File: config.mk
export PLATFORM = asap7
export DESIGN_NAME = piso_tx_framer
export DESIGN_NICKNAME = d
export VERILOG_FILES = /design/src/rtl/shift_pkg.sv /design/src/rtl/piso_tx_framer.sv
export SDC_FILE = /design/constraint.sdc
export NUM_CORES = 1
export LEC_CHECK = 0
export ABC_AREA = 1
export BUFFER_PORTS_ARGS = -buffer_cell BUFx4_ASAP7_75t_R
export CAP_MARGIN = 40
export CORE_MARGIN = 1.5
export CORE_UTILIZATION = 30
export CORNER = TC
export CTS_BUF_LIST = BUFx8_ASAP7_75t_R
export DETAILED_ROUTE_END_ITERATION = 10
export GPL_ROUTABILITY_DRIVEN = 1
export PLACE_DENSITY = 0.59
export SLEW_MARGIN = 20
export SYNTH_ARGS = -nofsm -noshare
export SYNTH_HDL_FRONTEND = slang
export SYNTH_SLANG_ARGS = --single-unit
File: constraint.sdc
# times in ps, capacitances in fF
create_clock -name clk -period 230 [get_ports clk]
set_clock_uncertainty 20 [all_clocks]
set_input_delay 57.5 -clock clk [delete_from_list [all_inputs] [get_ports clk]]
set_output_delay 57.5 -clock clk [all_outputs]
set_load 0.5 [all_outputs]
File: src/rtl/shift_pkg.sv
// shift_pkg: shared bit-order constants, state type and default word width
package shift_pkg;

    localparam int   DEF_WIDTH = 4;
    localparam logic ORD_MSB   = 1'b0;
    localparam logic ORD_LSB   = 1'b1;

    typedef enum logic {
        IDLE  = 1'b0,
        SHIFT = 1'b1
    } state_t;

endpackage

File: src/rtl/piso_tx_framer.sv
// piso_tx_framer: valid/ready word intake, one-word pending slot, serial output with per-word bit order
module piso_tx_framer
    import shift_pkg::*;
#(
    parameter int WIDTH = DEF_WIDTH
) (
    input  logic             clk,
    input  logic             rst_n,
    input  logic             in_valid,
    output logic             in_ready,
    input  logic [WIDTH-1:0] in_data,
    input  logic             in_lsb_first,
    input  logic             en,
    output logic             sout,
    output logic             sout_valid,
    output logic             sout_last,
    output logic             busy
);

    localparam int               CNT_W = $clog2(WIDTH);
    localparam logic [CNT_W-1:0] LAST  = CNT_W'(WIDTH - 1);

    state_t             r_state, w_nxt_state;
    logic [WIDTH-1:0]   r_shreg, w_nxt_shreg;
    logic               r_ord, w_nxt_ord;
    logic [CNT_W-1:0]   r_cnt, w_nxt_cnt;
    logic [WIDTH-1:0]   r_pend_data, w_nxt_pend_data;
    logic               r_pend_ord, w_nxt_pend_ord;
    logic               r_pend_full, w_nxt_pend_full;
    logic               w_nxt_sout, w_nxt_valid, w_nxt_last, w_nxt_busy;

    // in_ready is the registered inverse of pend_full, so accept never depends on inputs
    wire w_acc = in_valid && in_ready;
    wire w_adv = (r_state == SHIFT) && en;
    wire w_end = w_adv && (r_cnt == LAST);

    // State and output registers; outputs are computed from next-state so they are flop outputs
    always_ff @(posedge clk or negedge rst_n) begin
        if (!rst_n) begin
            r_state     <= IDLE;
            r_shreg     <= '0;
            r_ord       <= ORD_MSB;
            r_cnt       <= '0;
            r_pend_data <= '0;
            r_pend_ord  <= ORD_MSB;
            r_pend_full <= 1'b0;
            sout        <= 1'b0;
            sout_valid  <= 1'b0;
            sout_last   <= 1'b0;
            busy        <= 1'b0;
            in_ready    <= 1'b1;
        end else begin
            r_state     <= w_nxt_state;
            r_shreg     <= w_nxt_shreg;
            r_ord       <= w_nxt_ord;
            r_cnt       <= w_nxt_cnt;
            r_pend_data <= w_nxt_pend_data;
            r_pend_ord  <= w_nxt_pend_ord;
            r_pend_full <= w_nxt_pend_full;
            sout        <= w_nxt_sout;
            sout_valid  <= w_nxt_valid;
            sout_last   <= w_nxt_last;
            busy        <= w_nxt_busy;
            in_ready    <= !w_nxt_pend_full;
        end
    end

    // Next state: load from IDLE, reload at end of word (pending first), else shift and park new words
    always_comb begin
        w_nxt_state     = r_state;
        w_nxt_shreg     = r_shreg;
        w_nxt_ord       = r_ord;
        w_nxt_cnt       = r_cnt;
        w_nxt_pend_data = r_pend_data;
        w_nxt_pend_ord  = r_pend_ord;
        w_nxt_pend_full = r_pend_full;
        if (r_state == IDLE) begin
            if (w_acc) begin
                w_nxt_state = SHIFT;
                w_nxt_shreg = in_data;
                w_nxt_ord   = in_lsb_first;
                w_nxt_cnt   = '0;
            end
        end else if (w_end) begin
            w_nxt_cnt = '0;
            if (r_pend_full) begin
                w_nxt_shreg     = r_pend_data;
                w_nxt_ord       = r_pend_ord;
                w_nxt_pend_full = 1'b0;
            end else if (w_acc) begin
                w_nxt_shreg = in_data;
                w_nxt_ord   = in_lsb_first;
            end else begin
                w_nxt_state = IDLE;
            end
        end else begin
            if (w_adv) begin
                w_nxt_shreg = (r_ord == ORD_LSB) ? {1'b0, r_shreg[WIDTH-1:1]} : {r_shreg[WIDTH-2:0], 1'b0};
                w_nxt_cnt   = r_cnt + 1'b1;
            end
            if (w_acc) begin
                w_nxt_pend_data = in_data;
                w_nxt_pend_ord  = in_lsb_first;
                w_nxt_pend_full = 1'b1;
            end
        end
    end

    // Output decode of the next state; sout is forced low whenever no word bit is presented
    always_comb begin
        w_nxt_valid = (w_nxt_state == SHIFT);
        w_nxt_sout  = w_nxt_valid && ((w_nxt_ord == ORD_LSB) ? w_nxt_shreg[0] : w_nxt_shreg[WIDTH-1]);
        w_nxt_last  = w_nxt_valid && (w_nxt_cnt == LAST);
        w_nxt_busy  = w_nxt_valid || w_nxt_pend_full;
    end

endmodule

======== Yosys cells after proc, flatten, opt, wreduce, memory -nomap -nowiden ========
Cells that the tools add are included.
cells by class
  add/subtract/negate cells ............... 1
  eq/ne operators ......................... 3
  mux-type cells .......................... 22
  bitwise operators ....................... 1
  reductions and logical operators ........ 8
operators by type and width
  kind                                            count
  two-way mux 4 bit                               6
  two-way mux 1 bit                               12
  two-way mux 2 bit                               4
  logical AND 1 bit                               5
  equality test 2 bit (second input constant)     2
  != test 3 x 1 -> 1 bit (second input constant)  1
  AND reduction 3 bit                             1
  adder 2 x 1 -> 2 bit (second input constant)    1
  zero test 1 bit                                 1
  logical OR 1 bit                                1
  inverter 1 bit                                  1
storage, ports and cells
  flip-flop bits (word level) ............. 18
  input port bits ......................... 9
  word-level logic and storage cells ...... 47

======== Logic depth before layout (Yosys ltp) ========
Gate-level depths: netlist of the first run.
  word-level depth ........................ 7
  gate-level depth with buffers ........... 9

======== Least setup slack after synthesis of the first run ========
Ideal clock, no wire load.
  path type ............................... register to register
  start ................................... reg in_ready
  end ..................................... reg r_pend_data[0]
  setup time .............................. 19.2 ps
  data arrival time ....................... 213.2 ps
  data required time ...................... 190.8 ps
  setup slack ............................. -22.5 ps
  stages on the path, launching flop included .. 6
  path buffers ............................ 0
  clock period less this slack ............ 252.5 ps
  path through ............................ DFFASRHQNx1 -> INVx5 -> NAND2x2 -> INVx1 -> NAND2x1 -> OA21x2
between the ends
  longest elaborated chain between the ends .. 2
ends and longest elaborated chain
  item                                  RTL line              text
  from (decl)                           piso_tx_framer.sv:10  output logic in_ready,
  from (signal assigned)                piso_tx_framer.sv:64  in_ready <= !w_nxt_pend_full;
  logical AND 1 bit                     piso_tx_framer.sv:33  wire w_acc = in_valid && in_ready;
  AND reduction 3 bit (no source line)  -
  to (signal assigned)                  piso_tx_framer.sv:57  r_pend_data <= w_nxt_pend_data;
  to (decl)                             piso_tx_framer.sv:27  logic [WIDTH-1:0] r_pend_data, w_nxt_pend_data;
No other way between the ends.
A chain may end at the register's enable or synchronous reset.

==> results.md, run 1 <==
- Adder and majority gate portion of the synthesized area: 0%
- CTS HTree Levels: 1
- Overall routed net length: 363 um
- Total grt overflow: 0
- Total number of yosys warnings: 1
- Number of I/O pins: 14
- Global-route wire length before repair: 598 um
- Synth Flop Type: DFFASRHQNx1
- Worst VDD drop: 0.00484 V
- Std-Cell Core Area: 58.4 sq um
- Number of nets in the layout: 202
- Clock transition time at the flip-flop clock pins of the worst setup and hold paths: 14 ps
- Fraction of layout instances using a drive strength above 1: 46.1%
- Fraction of synthesized cell area in xor and xnor cells: 0.889%
- Initial Utilization: 30.9%
- Largest area contributor in the netlist: DFFASRHQNx1
- Via density per instance: 5.40
- Post-Place Cell Area: 23.4 sq um
- Detail-routed net length per standard cell: 1.47 um
- Antenna-violating nets left: 0
- Layout Cell Area excl Fill: 25.4 sq um
- Clock tree from TritonCTS: done
- Post-layout minimum cycle time: 263 ps
- Area growth from synthesis to layout: 40.9%
- Worst hold path type: in2async
- Final estimated routing congestion in global placement: 0.474
- Combinational family with the most area after synthesis: simple AND/OR/NAND/NOR gates
- Total of max-cap violations: 0
- Sequential share of the synthesized area: 37.8%
- Violation count after the first detailed-routing iteration: 0
- Compound-cell area share of the yosys netlist: 24.0%
- Leakage power summed over all cells: 20.2 nW
- Maximum buffer depth of the clock tree: 2
- Share of synthesized flip-flops with an asynchronous set or reset: 100%
- Cells along the critical path: BUFx3, INVx5, BUFx6f, BUFx6f, BUFx6f
- Highest Clock Rate: 3800 MHz
- Category of the critical setup timing path: reg2out
- Overall die height: 10.8 um
- CP bufs+invs: 5
- DP HPWL: 292 um
- Remaining max-slew budget at the tightest pin: 83.3%
- Final hold violation count: 0
- Die width: 10.8 um
- DRC: 0
- Most area-consuming cells after synthesis: DFFASRHQNx1, AOI21x1, NAND2x1, OAI21x1, AO21x1
- Post-synthesis instance area: 18.0 sq um
- Via count of the first global-routing pass: 1312
- Total Die Area: 116 sq um
- Post-synthesis register bit count: 18
- Synth Area per Inst: 0.141 sq um
- Cell repeated most along the worst path: BUFx6f
- Detailed-routing iteration count for the pre-antenna-repair pass: 1
- PortBufs: 13
- Type of element launching the critical path: flop
- Setup-violating endpoint count in the final report: 15
- Endpoint required time on the critical path: 153 ps
- Number of cells produced by synthesis: 128
- TritonCTS Sinks: 18
- Most numerous cell types in the synthesized netlist: DFFASRHQNx1, NAND2x1, AOI21x1
- Failing checks: negative setup slack
- Combined global-route utilization of all metal layers: 4.16%
- Setup repair after global routing missed its margin: true
- Number of cell rows: 28
- Share of the clock period used by the worst path: 114%
- Proportion of netlist area held by the largest area contributor: 37.8%
- Crit. End Element: output port
- Total power draw: 0.779 mW
- Worst-Skew Late Latency: 44 ps
- Largest registers ranked by flip-flop count: r_pend_data (4), r_shreg (4), r_cnt (2)
- Max-slew violation count: 0
- Critical path peak fanout: 2
- Biggest cell delay along the critical path: 61 ps
- Critical-path top delay cell: DFFASRHQNx1
- Top delay family on crit path: buffers and inverters
- Simple-gate share of the synthesized area: 27.3%
- Vias post-DR: 1335
- Power density over the cells: 30700 nW/um^2
- Final setup margin: -32.8 ps
- Unique masters post-synth: 27
- Most instantiated library cell after synthesis: DFFASRHQNx1
- Maximum number of pins on one net before global-route repair: 19
- Actual slew at the worst max-slew pin: 53.3 ps
- Antenna diode count: 0
- Outcome: finished with violations
- Total clock buffers created by CTS: 3
- CTS Root Buffer Type: BUFx8
- Arr. time, crit path: 185 ps
-- worst register-to-register path, delay by kind of cell (launching register included) --
family / cells / stage delay (ps)
and+or+nand+nor: 3 / 38
buffers and inverters: 4 / 75
AOI/OAI and AO/OA: 2 / 52
DFF: 1 / 59
-- stage by stage --
step | setup slack [ps] | TNS, ps | cells | util (%) | hold slack, ps
5_1_grt | -36.9 | -293 | 247 | 43.5 | 13.3
2_1_floorplan | -12.5 | -78.8 | 145 | - | 10.8
6_report | -32.8 | -207 | 247 | 43.5 | 13.6
4_1_cts | -31.8 | -179 | 244 | 42.6 | 14.4
3_3_place_gp | -22.9 | -187 | 235 | 40.0 | 46.6
3_5_place_dp | -23.7 | -205 | 235 | 40.0 | 47.0
-- path summary, 6_finish.rpt --
kind,start,to,slack (ps),depth (start not counted)
max in group asynchronous,rst_n,in_ready,146,2
min in group clk,in_data[2],r_pend_data[2],25,2
max reg2reg,r_state,sout,-30,9
min,rst_n,r_pend_data[3],14,2
max,r_state,sout_valid,-33,5
min reg2reg,r_pend_data[3],r_pend_data[3],51,2
-- layer usage --
layer / wire [um] / GRT usage (%)
M2: 131 / 7.99
M3: 205 / 9.53
M5: 11 / 1.33
M4: 15 / 1.11
M7: 0 / 0
M6: 0 / 0
-- final cells by class --
cell class / count / area (sq um)
well taps: 56 / 1.63
tie cells: 18 / 0.787
fillers: 297 / 33.0
clock buffers: 3 / 0.525
inverters: 19 / 1.17
repair buffers: 46 / 4.67
multi-input cells: 87 / 9.81
flip-flops and latches: 18 / 6.82
-- placed cells by master (no fill, tap or decap) --
cell type    Yosys  routed
BUFx3            1      25
INVx6            0       1
DFFASRHQNx1     18      18
XOR2x2           1       1
AO31x2           1       1
NOR3x1           1       1
OR2x2            1       1
BUFx2            1       1
NAND2x1         16      12
INVx2            4       4
NAND3x1          1       1
OR3x1            2       2
AOI21x1         15      15
OA21x2           6       6
NAND2x2          2       7
BUFx8            0       3
NOR2x2           4       4
AND2x2           6       6
OAI21x1          7       7
INVx1           11       9
AO21x1           9       9
BUFx4            0      11
BUFx6f           0       8
NAND3x2          2       2
TIEHIx1          1      18
NOR2x1           8       8
AND3x1           3       3
INVx3            2       3
AO22x2           0       1
INVx5            2       2
BUFx4f           0       1
-- power by group --
part | switching, mW | leakage, nW | internal (mW)
clock | 0.0291 | 0.716 | 0.0444
combinational | 0.260 | 16.3 | 0.251
sequential | 0.0332 | 3.27 | 0.162
-- what timing repair did --
| action | CTS | global route |
|---|---|---|
| endpoints found under the setup margin | 11 | 17 |
| gates resized for setup | 15 | 7 |
| endpoints found under the hold margin | 8 | 0 |
| pin swaps | 5 | 13 |
| hold buffers | 1 | 0 |
| cloned | 1 | 0 |
| setup buffers | 4 | 4 |
-- logic make-up after synthesis --
group	Yosys count
buffers and inverters	23
AO/OA/AOI/OAI	39
XOR/XNOR	1
AND/OR/NAND/NOR	46
other	1
flip-flops	18
No activity file was read; power rests on OpenSTA's default activity.
==> inputs of run 2 (changes only) <==
--- a/config.mk
+++ b/config.mk
@@ -9,5 +9,5 @@
 export BUFFER_PORTS_ARGS = -buffer_cell BUFx4_ASAP7_75t_R
 export CAP_MARGIN = 40
-export CORE_MARGIN = 1.5
+export CORE_MARGIN = 0.75
 export CORE_UTILIZATION = 30
 export CORNER = TC
@@ -16,4 +16,5 @@
 export GPL_ROUTABILITY_DRIVEN = 1
 export PLACE_DENSITY = 0.59
+export RECOVER_POWER = 25
 export SLEW_MARGIN = 20
 export SYNTH_ARGS = -nofsm -noshare
--- a/constraint.sdc
+++ b/constraint.sdc
@@ -4,3 +4,3 @@
 set_input_delay 57.5 -clock clk [delete_from_list [all_inputs] [get_ports clk]]
 set_output_delay 57.5 -clock clk [all_outputs]
-set_load 0.5 [all_outputs]
+set_load 10 [all_outputs]
==> results.md, run 2 (synthesis results as in run 1) <==
- Outcome: finished with violations
- Failing checks: negative setup slack
- Via count of the first global-routing pass: 1302
- # fillers: 321
- Category of the critical setup timing path: reg2out
- Share of the clock period used by the worst path: 112%
- Total grt overflow: 0
- Remaining max-slew budget at the tightest pin: 74.5%
- Detailed-routing iteration count for the pre-antenna-repair pass: 2
- Total negative setup slack: -138 ps
- Core Util, Final: 44.0%
- Vias post-DR: 1261
- Total clock buffers created by CTS: 3
- CTS HTree Levels: 1
- Leakage power summed over all cells: 20.6 nW
- Die width: 9.25 um
- Overall routed net length: 340 um
- Number of cell rows: 28
- TritonCTS Sinks: 18
- Critical path peak fanout: 5
- Worst VDD drop: 0.00628 V
- Number of nets in the layout: 201
- Combined global-route utilization of all metal layers: 5.31%
- Setup-violating endpoint count in the final report: 9
- Maximum buffer depth of the clock tree: 2
- Crit. End Element: output port
- Largest registers ranked by flip-flop count: r_pend_data (4), r_shreg (4), r_cnt (2)
- Final estimated routing congestion in global placement: 0.482
- Antenna diode count: 0
- PortBufs: 13
- Violation count after the first detailed-routing iteration: 50
- DRC: 0
- Arr. time, crit path: 181 ps
- CTS Root Buffer Type: BUFx8
- Clock transition time at the flip-flop clock pins of the worst setup and hold paths: 15 ps
- Global-route wire length before repair: 585 um
- Max-slew violation count: 0
- DP HPWL: 274 um
- Maximum number of pins on one net before global-route repair: 19
- Final hold violation count: 0
- Actual slew at the worst max-slew pin: 81.6 ps
- Post-layout minimum cycle time: 258 ps
- Endpoint required time on the critical path: 153 ps
- Area growth from synthesis to layout: 42.3%
- Most common cell after layout, fill and taps aside: BUFx3
- Total power draw: 0.847 mW
- Setup repair after global routing missed its margin: true
- Post-Place Cell Area: 23.3 sq um
- Worst hold path type: in2async
- Total of max-cap violations: 0
- Total Die Area: 85.6 sq um
- Worst-Skew Late Latency: 44 ps
- Top library cells by usage in the layout, fill and taps aside: BUFx3, DFFASRHQNx1, TIEHIx1
- Via density per instance: 5.11
- Detail-routed net length per standard cell: 1.38 um
- Antenna-violating nets left: 0
- Fraction of layout instances using a drive strength above 1: 44.5%
- Clock tree from TritonCTS: done
- Initial Utilization: 30.9%
- Overall die height: 9.25 um
- Std-Cell Core Area: 58.4 sq um
- Final setup margin: -28.1 ps
- Number of I/O pins: 14
- Power density over the cells: 33000 nW/um^2
- Layout Cell Area excl Fill: 25.7 sq um
- Type of element launching the critical path: flop
- Highest Clock Rate: 3870 MHz
-- run 2: cell type report --
cell class | instances | area, sq um | share of cell area, %
repair buffers | 44 | 4.83 | 18.8
well taps | 56 | 1.63 | 6.36
tie cells | 18 | 0.787 | 3.07
flip-flops and latches | 18 | 6.82 | 26.6
multi-input cells | 88 | 9.78 | 38.1
clock buffers | 4 | 0.700 | 2.73
inverters | 19 | 1.11 | 4.32
-- run 2: power breakdown --
part,leakage [nW],switching [mW],total [mW],internal [mW]
registers,3.27,0.0341,0.196,0.162
clock network,0.955,0.0314,0.0903,0.0589
logic,16.4,0.296,0.561,0.265
-- run 2: worst max-delay path: stages, from the launching register on --
cell and delay, ps:
DFFASRHQNx1 60, BUFx3 28, INVx5 11, BUFx6f 18
BUFx12f 18
-- run 2: stage by stage --
| stage | cells | hold WS (ps) | setup slack, ps |
|---|---|---|---|
| floorplan | 145 | 10.8 | -27.4 |
| CTS | 247 | 13.8 | -27.0 |
| global placement | 233 | 46.7 | -24.3 |
| detailed placement | 233 | 47.0 | -27.2 |
| global route | 247 | 19.5 | -34.1 |
| finish | 247 | 17.1 | -28.1 |
-- run 2: final timing paths --
| kind | startpoint | endpoint | cells after the start | slack, ps |
|---|---|---|---|---|
| worst max-delay path | r_state | sout_valid | 4 | -28 |
| max in group asynchronous | rst_n | in_ready | 2 | 131 |
| worst min-delay path | rst_n | r_pend_full | 2 | 17 |
| min in group clk | in_data[2] | r_pend_data[2] | 2 | 25 |
| worst min register to register | r_pend_data[3] | r_pend_data[3] | 2 | 51 |
| worst max register to register | r_state | sout | 10 | -24 |
-- run 2: routing by layer --
| layer | GRT usage [%] | vias up | routed length, um |
|---|---|---|---|
| M7 | 0 | - | 0 |
| M6 | 0 | 0 | 0 |
| M5 | 1.39 | 0 | 7 |
| M4 | 0.945 | 11 | 19 |
| M3 | 11.4 | 39 | 182 |
| M2 | 11.8 | 694 | 131 |
| M1 | - | 517 | - |
-- run 2: timing repair --
item / in CTS / in global routing
setup endpoints to repair: 13 / 16
cloned: 2 / 0
hold buffers: 1 / 0
resized for setup: 12 / 6
setup buffers: 8 / 1
pin swaps: 7 / 1
endpoints found under the hold margin: 13 / 0
==> inputs of run 3 (changes only) <==
PLACE_DENSITY = 0.57   (was 0.59)
clock period = 245 ps   (was 230 ps; I/O delays follow)
==> results.md, run 3 (synthesis results as in run 1) <==
- Maximum number of pins on one net before global-route repair: 19
- Crit. End Element: output port
- Top library cells by usage in the layout, fill and taps aside: DFFASRHQNx1, TIEHIx1, BUFx3
- Relative contribution of combinational cells to total power: 65.0%
- Overall routed net length: 329 um
- Failing checks: negative setup slack
- Detail-routed net length per standard cell: 1.37 um
- CTS HTree Levels: 1
- Hold Worst Slack: 5.09 ps
- Setup-violating endpoint count in the final report: 10
- Overall die height: 9.25 um
- Power share of the sequential group: 24.0%
- Detailed-routing iteration count for the pre-antenna-repair pass: 2
- Cell repeated most along the worst path: BUFx6f
- Via density per instance: 5.23
- Die width: 9.25 um
- Clock transition time at the flip-flop clock pins of the worst setup and hold paths: 15 ps
- Combined global-route utilization of all metal layers: 5.07%
- Depth of the worst register-to-register path: 9
- TritonCTS Sinks: 18
- Std-Cell Core Area: 58.4 sq um
- Biggest cell delay along the critical path: 66 ps
- Net switching power: 0.332 mW
- CTS Hold Bufs: 0
- Type of element launching the critical path: flop
- Fraction of layout instances using a drive strength above 1: 42.2%
- Global-route wire length before repair: 559 um
- Antenna-violating nets left: 0
- Via count of the first global-routing pass: 1221
- Number of I/O pins: 14
- Maximum buffer depth of the clock tree: 2
- Area growth from synthesis to layout: 38.9%
- Worst-Skew Late Latency: 44 ps
- Post-layout minimum cycle time: 263 ps
- Core Util, Final: 42.9%
- Violation count after the first detailed-routing iteration: 29
- Clock tree from TritonCTS: done
- DRC: 0
- Share of the clock period used by the worst path: 107%
- Outcome: finished with violations
- Worst VDD drop: 0.00494 V
- Max-slew violation count: 0
- Number of cell rows: 28
- Endpoint required time on the critical path: 164 ps
- Actual slew at the worst max-slew pin: 80.6 ps
- Final hold violation count: 0
- Total grt overflow: 0
- Total Die Area: 85.6 sq um
- Arr. time, crit path: 182 ps
- Leakage power summed over all cells: 19.8 nW
- Power share of the clock group: 11.1%
- Capture point of the worst reg-to-reg path: sout
- Final estimated routing congestion in global placement: 0.488
- Remaining max-slew budget at the tightest pin: 74.8%
- Proportion of total power due to net switching: 43.3%
- Power density over the cells: 30600 nW/um^2
- Final setup margin: -18.1 ps
- Total of max-cap violations: 0
- Cells along the critical path: BUFx6f, INVx6, BUFx6f, BUFx12f
- CTS Root Buffer Type: BUFx8
- Total clock buffers created by CTS: 3
- DP HPWL: 267 um
- Internal power: 0.435 mW
- Worst hold path type: in2async
- Largest registers ranked by flip-flop count: r_pend_data (4), r_shreg (4), r_cnt (2)
- Critical-path top delay cell: DFFASRHQNx1
- Vias post-DR: 1261
- Number of nets in the layout: 195
- FF-to-FF setup slack: -15 ps
- PortBufs: 13
- Startpoint of the worst register-to-register path: r_state
- Highest Clock Rate: 3800 MHz
- Category of the critical setup timing path: reg2out
- Antenna diode count: 0
- Setup repair after global routing missed its margin: true
- Initial Utilization: 30.9%
- Critical path peak fanout: 2
## run 3: final cells by class
cell class              instances  area [sq um]
clock buffers                   4         0.700
fillers                       302          33.3
inverters                      19          1.12
multi-input cells              87          9.62
flip-flops and latches         18          6.82
well taps                      56          1.63
tie cells                      18         0.787
repair buffers                 39          4.36
## run 3: through the flow
stage / TNS (ps) / cell area (sq um) / power (mW) / cells / worst slack [ps]
after floorplan: -83.4 / 18.8 / 0.546 / 145 / -12.4
after global placement: -52.7 / 23.1 / 0.637 / 231 / -9.07
after detailed placement: -70.0 / 23.1 / 0.639 / 231 / -12.6
after CTS: -73.4 / 24.9 / 0.768 / 240 / -18.2
after global routing: -134 / 25.0 / 0.797 / 241 / -22.7
final: -71.5 / 25.0 / 0.767 / 241 / -18.1
## run 3: metal layers
metal / track usage, % / wire, um / up-vias
M7: 0 / 0 / -
M6: 0 / 0 / 0
M5: 1.44 / 8 / 0
M4: 1.23 / 11 / 13
M3: 11.3 / 179 / 32
M2: 10.4 / 129 / 712
M1: - / - / 504
## run 3: repair_timing
item                                    in CTS  in global routing
endpoints found under the setup margin       7                 10
pin swaps                                    4                  6
resized for setup                           17                  1
setup buffers                                4                  1
gates cloned                                 1                  0
## run 3: worst max path at each step
stage	to	startpoint
after floorplan	r_shreg[1]	in_ready
after global placement	r_shreg[1]	en
after detailed placement	r_shreg[1]	en
after CTS	sout_valid	r_state
after global routing	sout	r_state
final	sout_valid	r_state
## run 3: power groups by stage
stage               sequential (mW)  combinational (mW)  clock, mW
floorplan                     0.182               0.364          0
CTS                           0.184               0.498     0.0861
detailed placement            0.186               0.452          0
global placement              0.186               0.451          0
global route                  0.186               0.521     0.0897
finish                        0.184               0.498     0.0848
## run 3: critical path: cells and delay by family (launching register included)
kind / cells / cell delay, ps
DFF: 1 / 66
buffers and inverters: 4 / 69
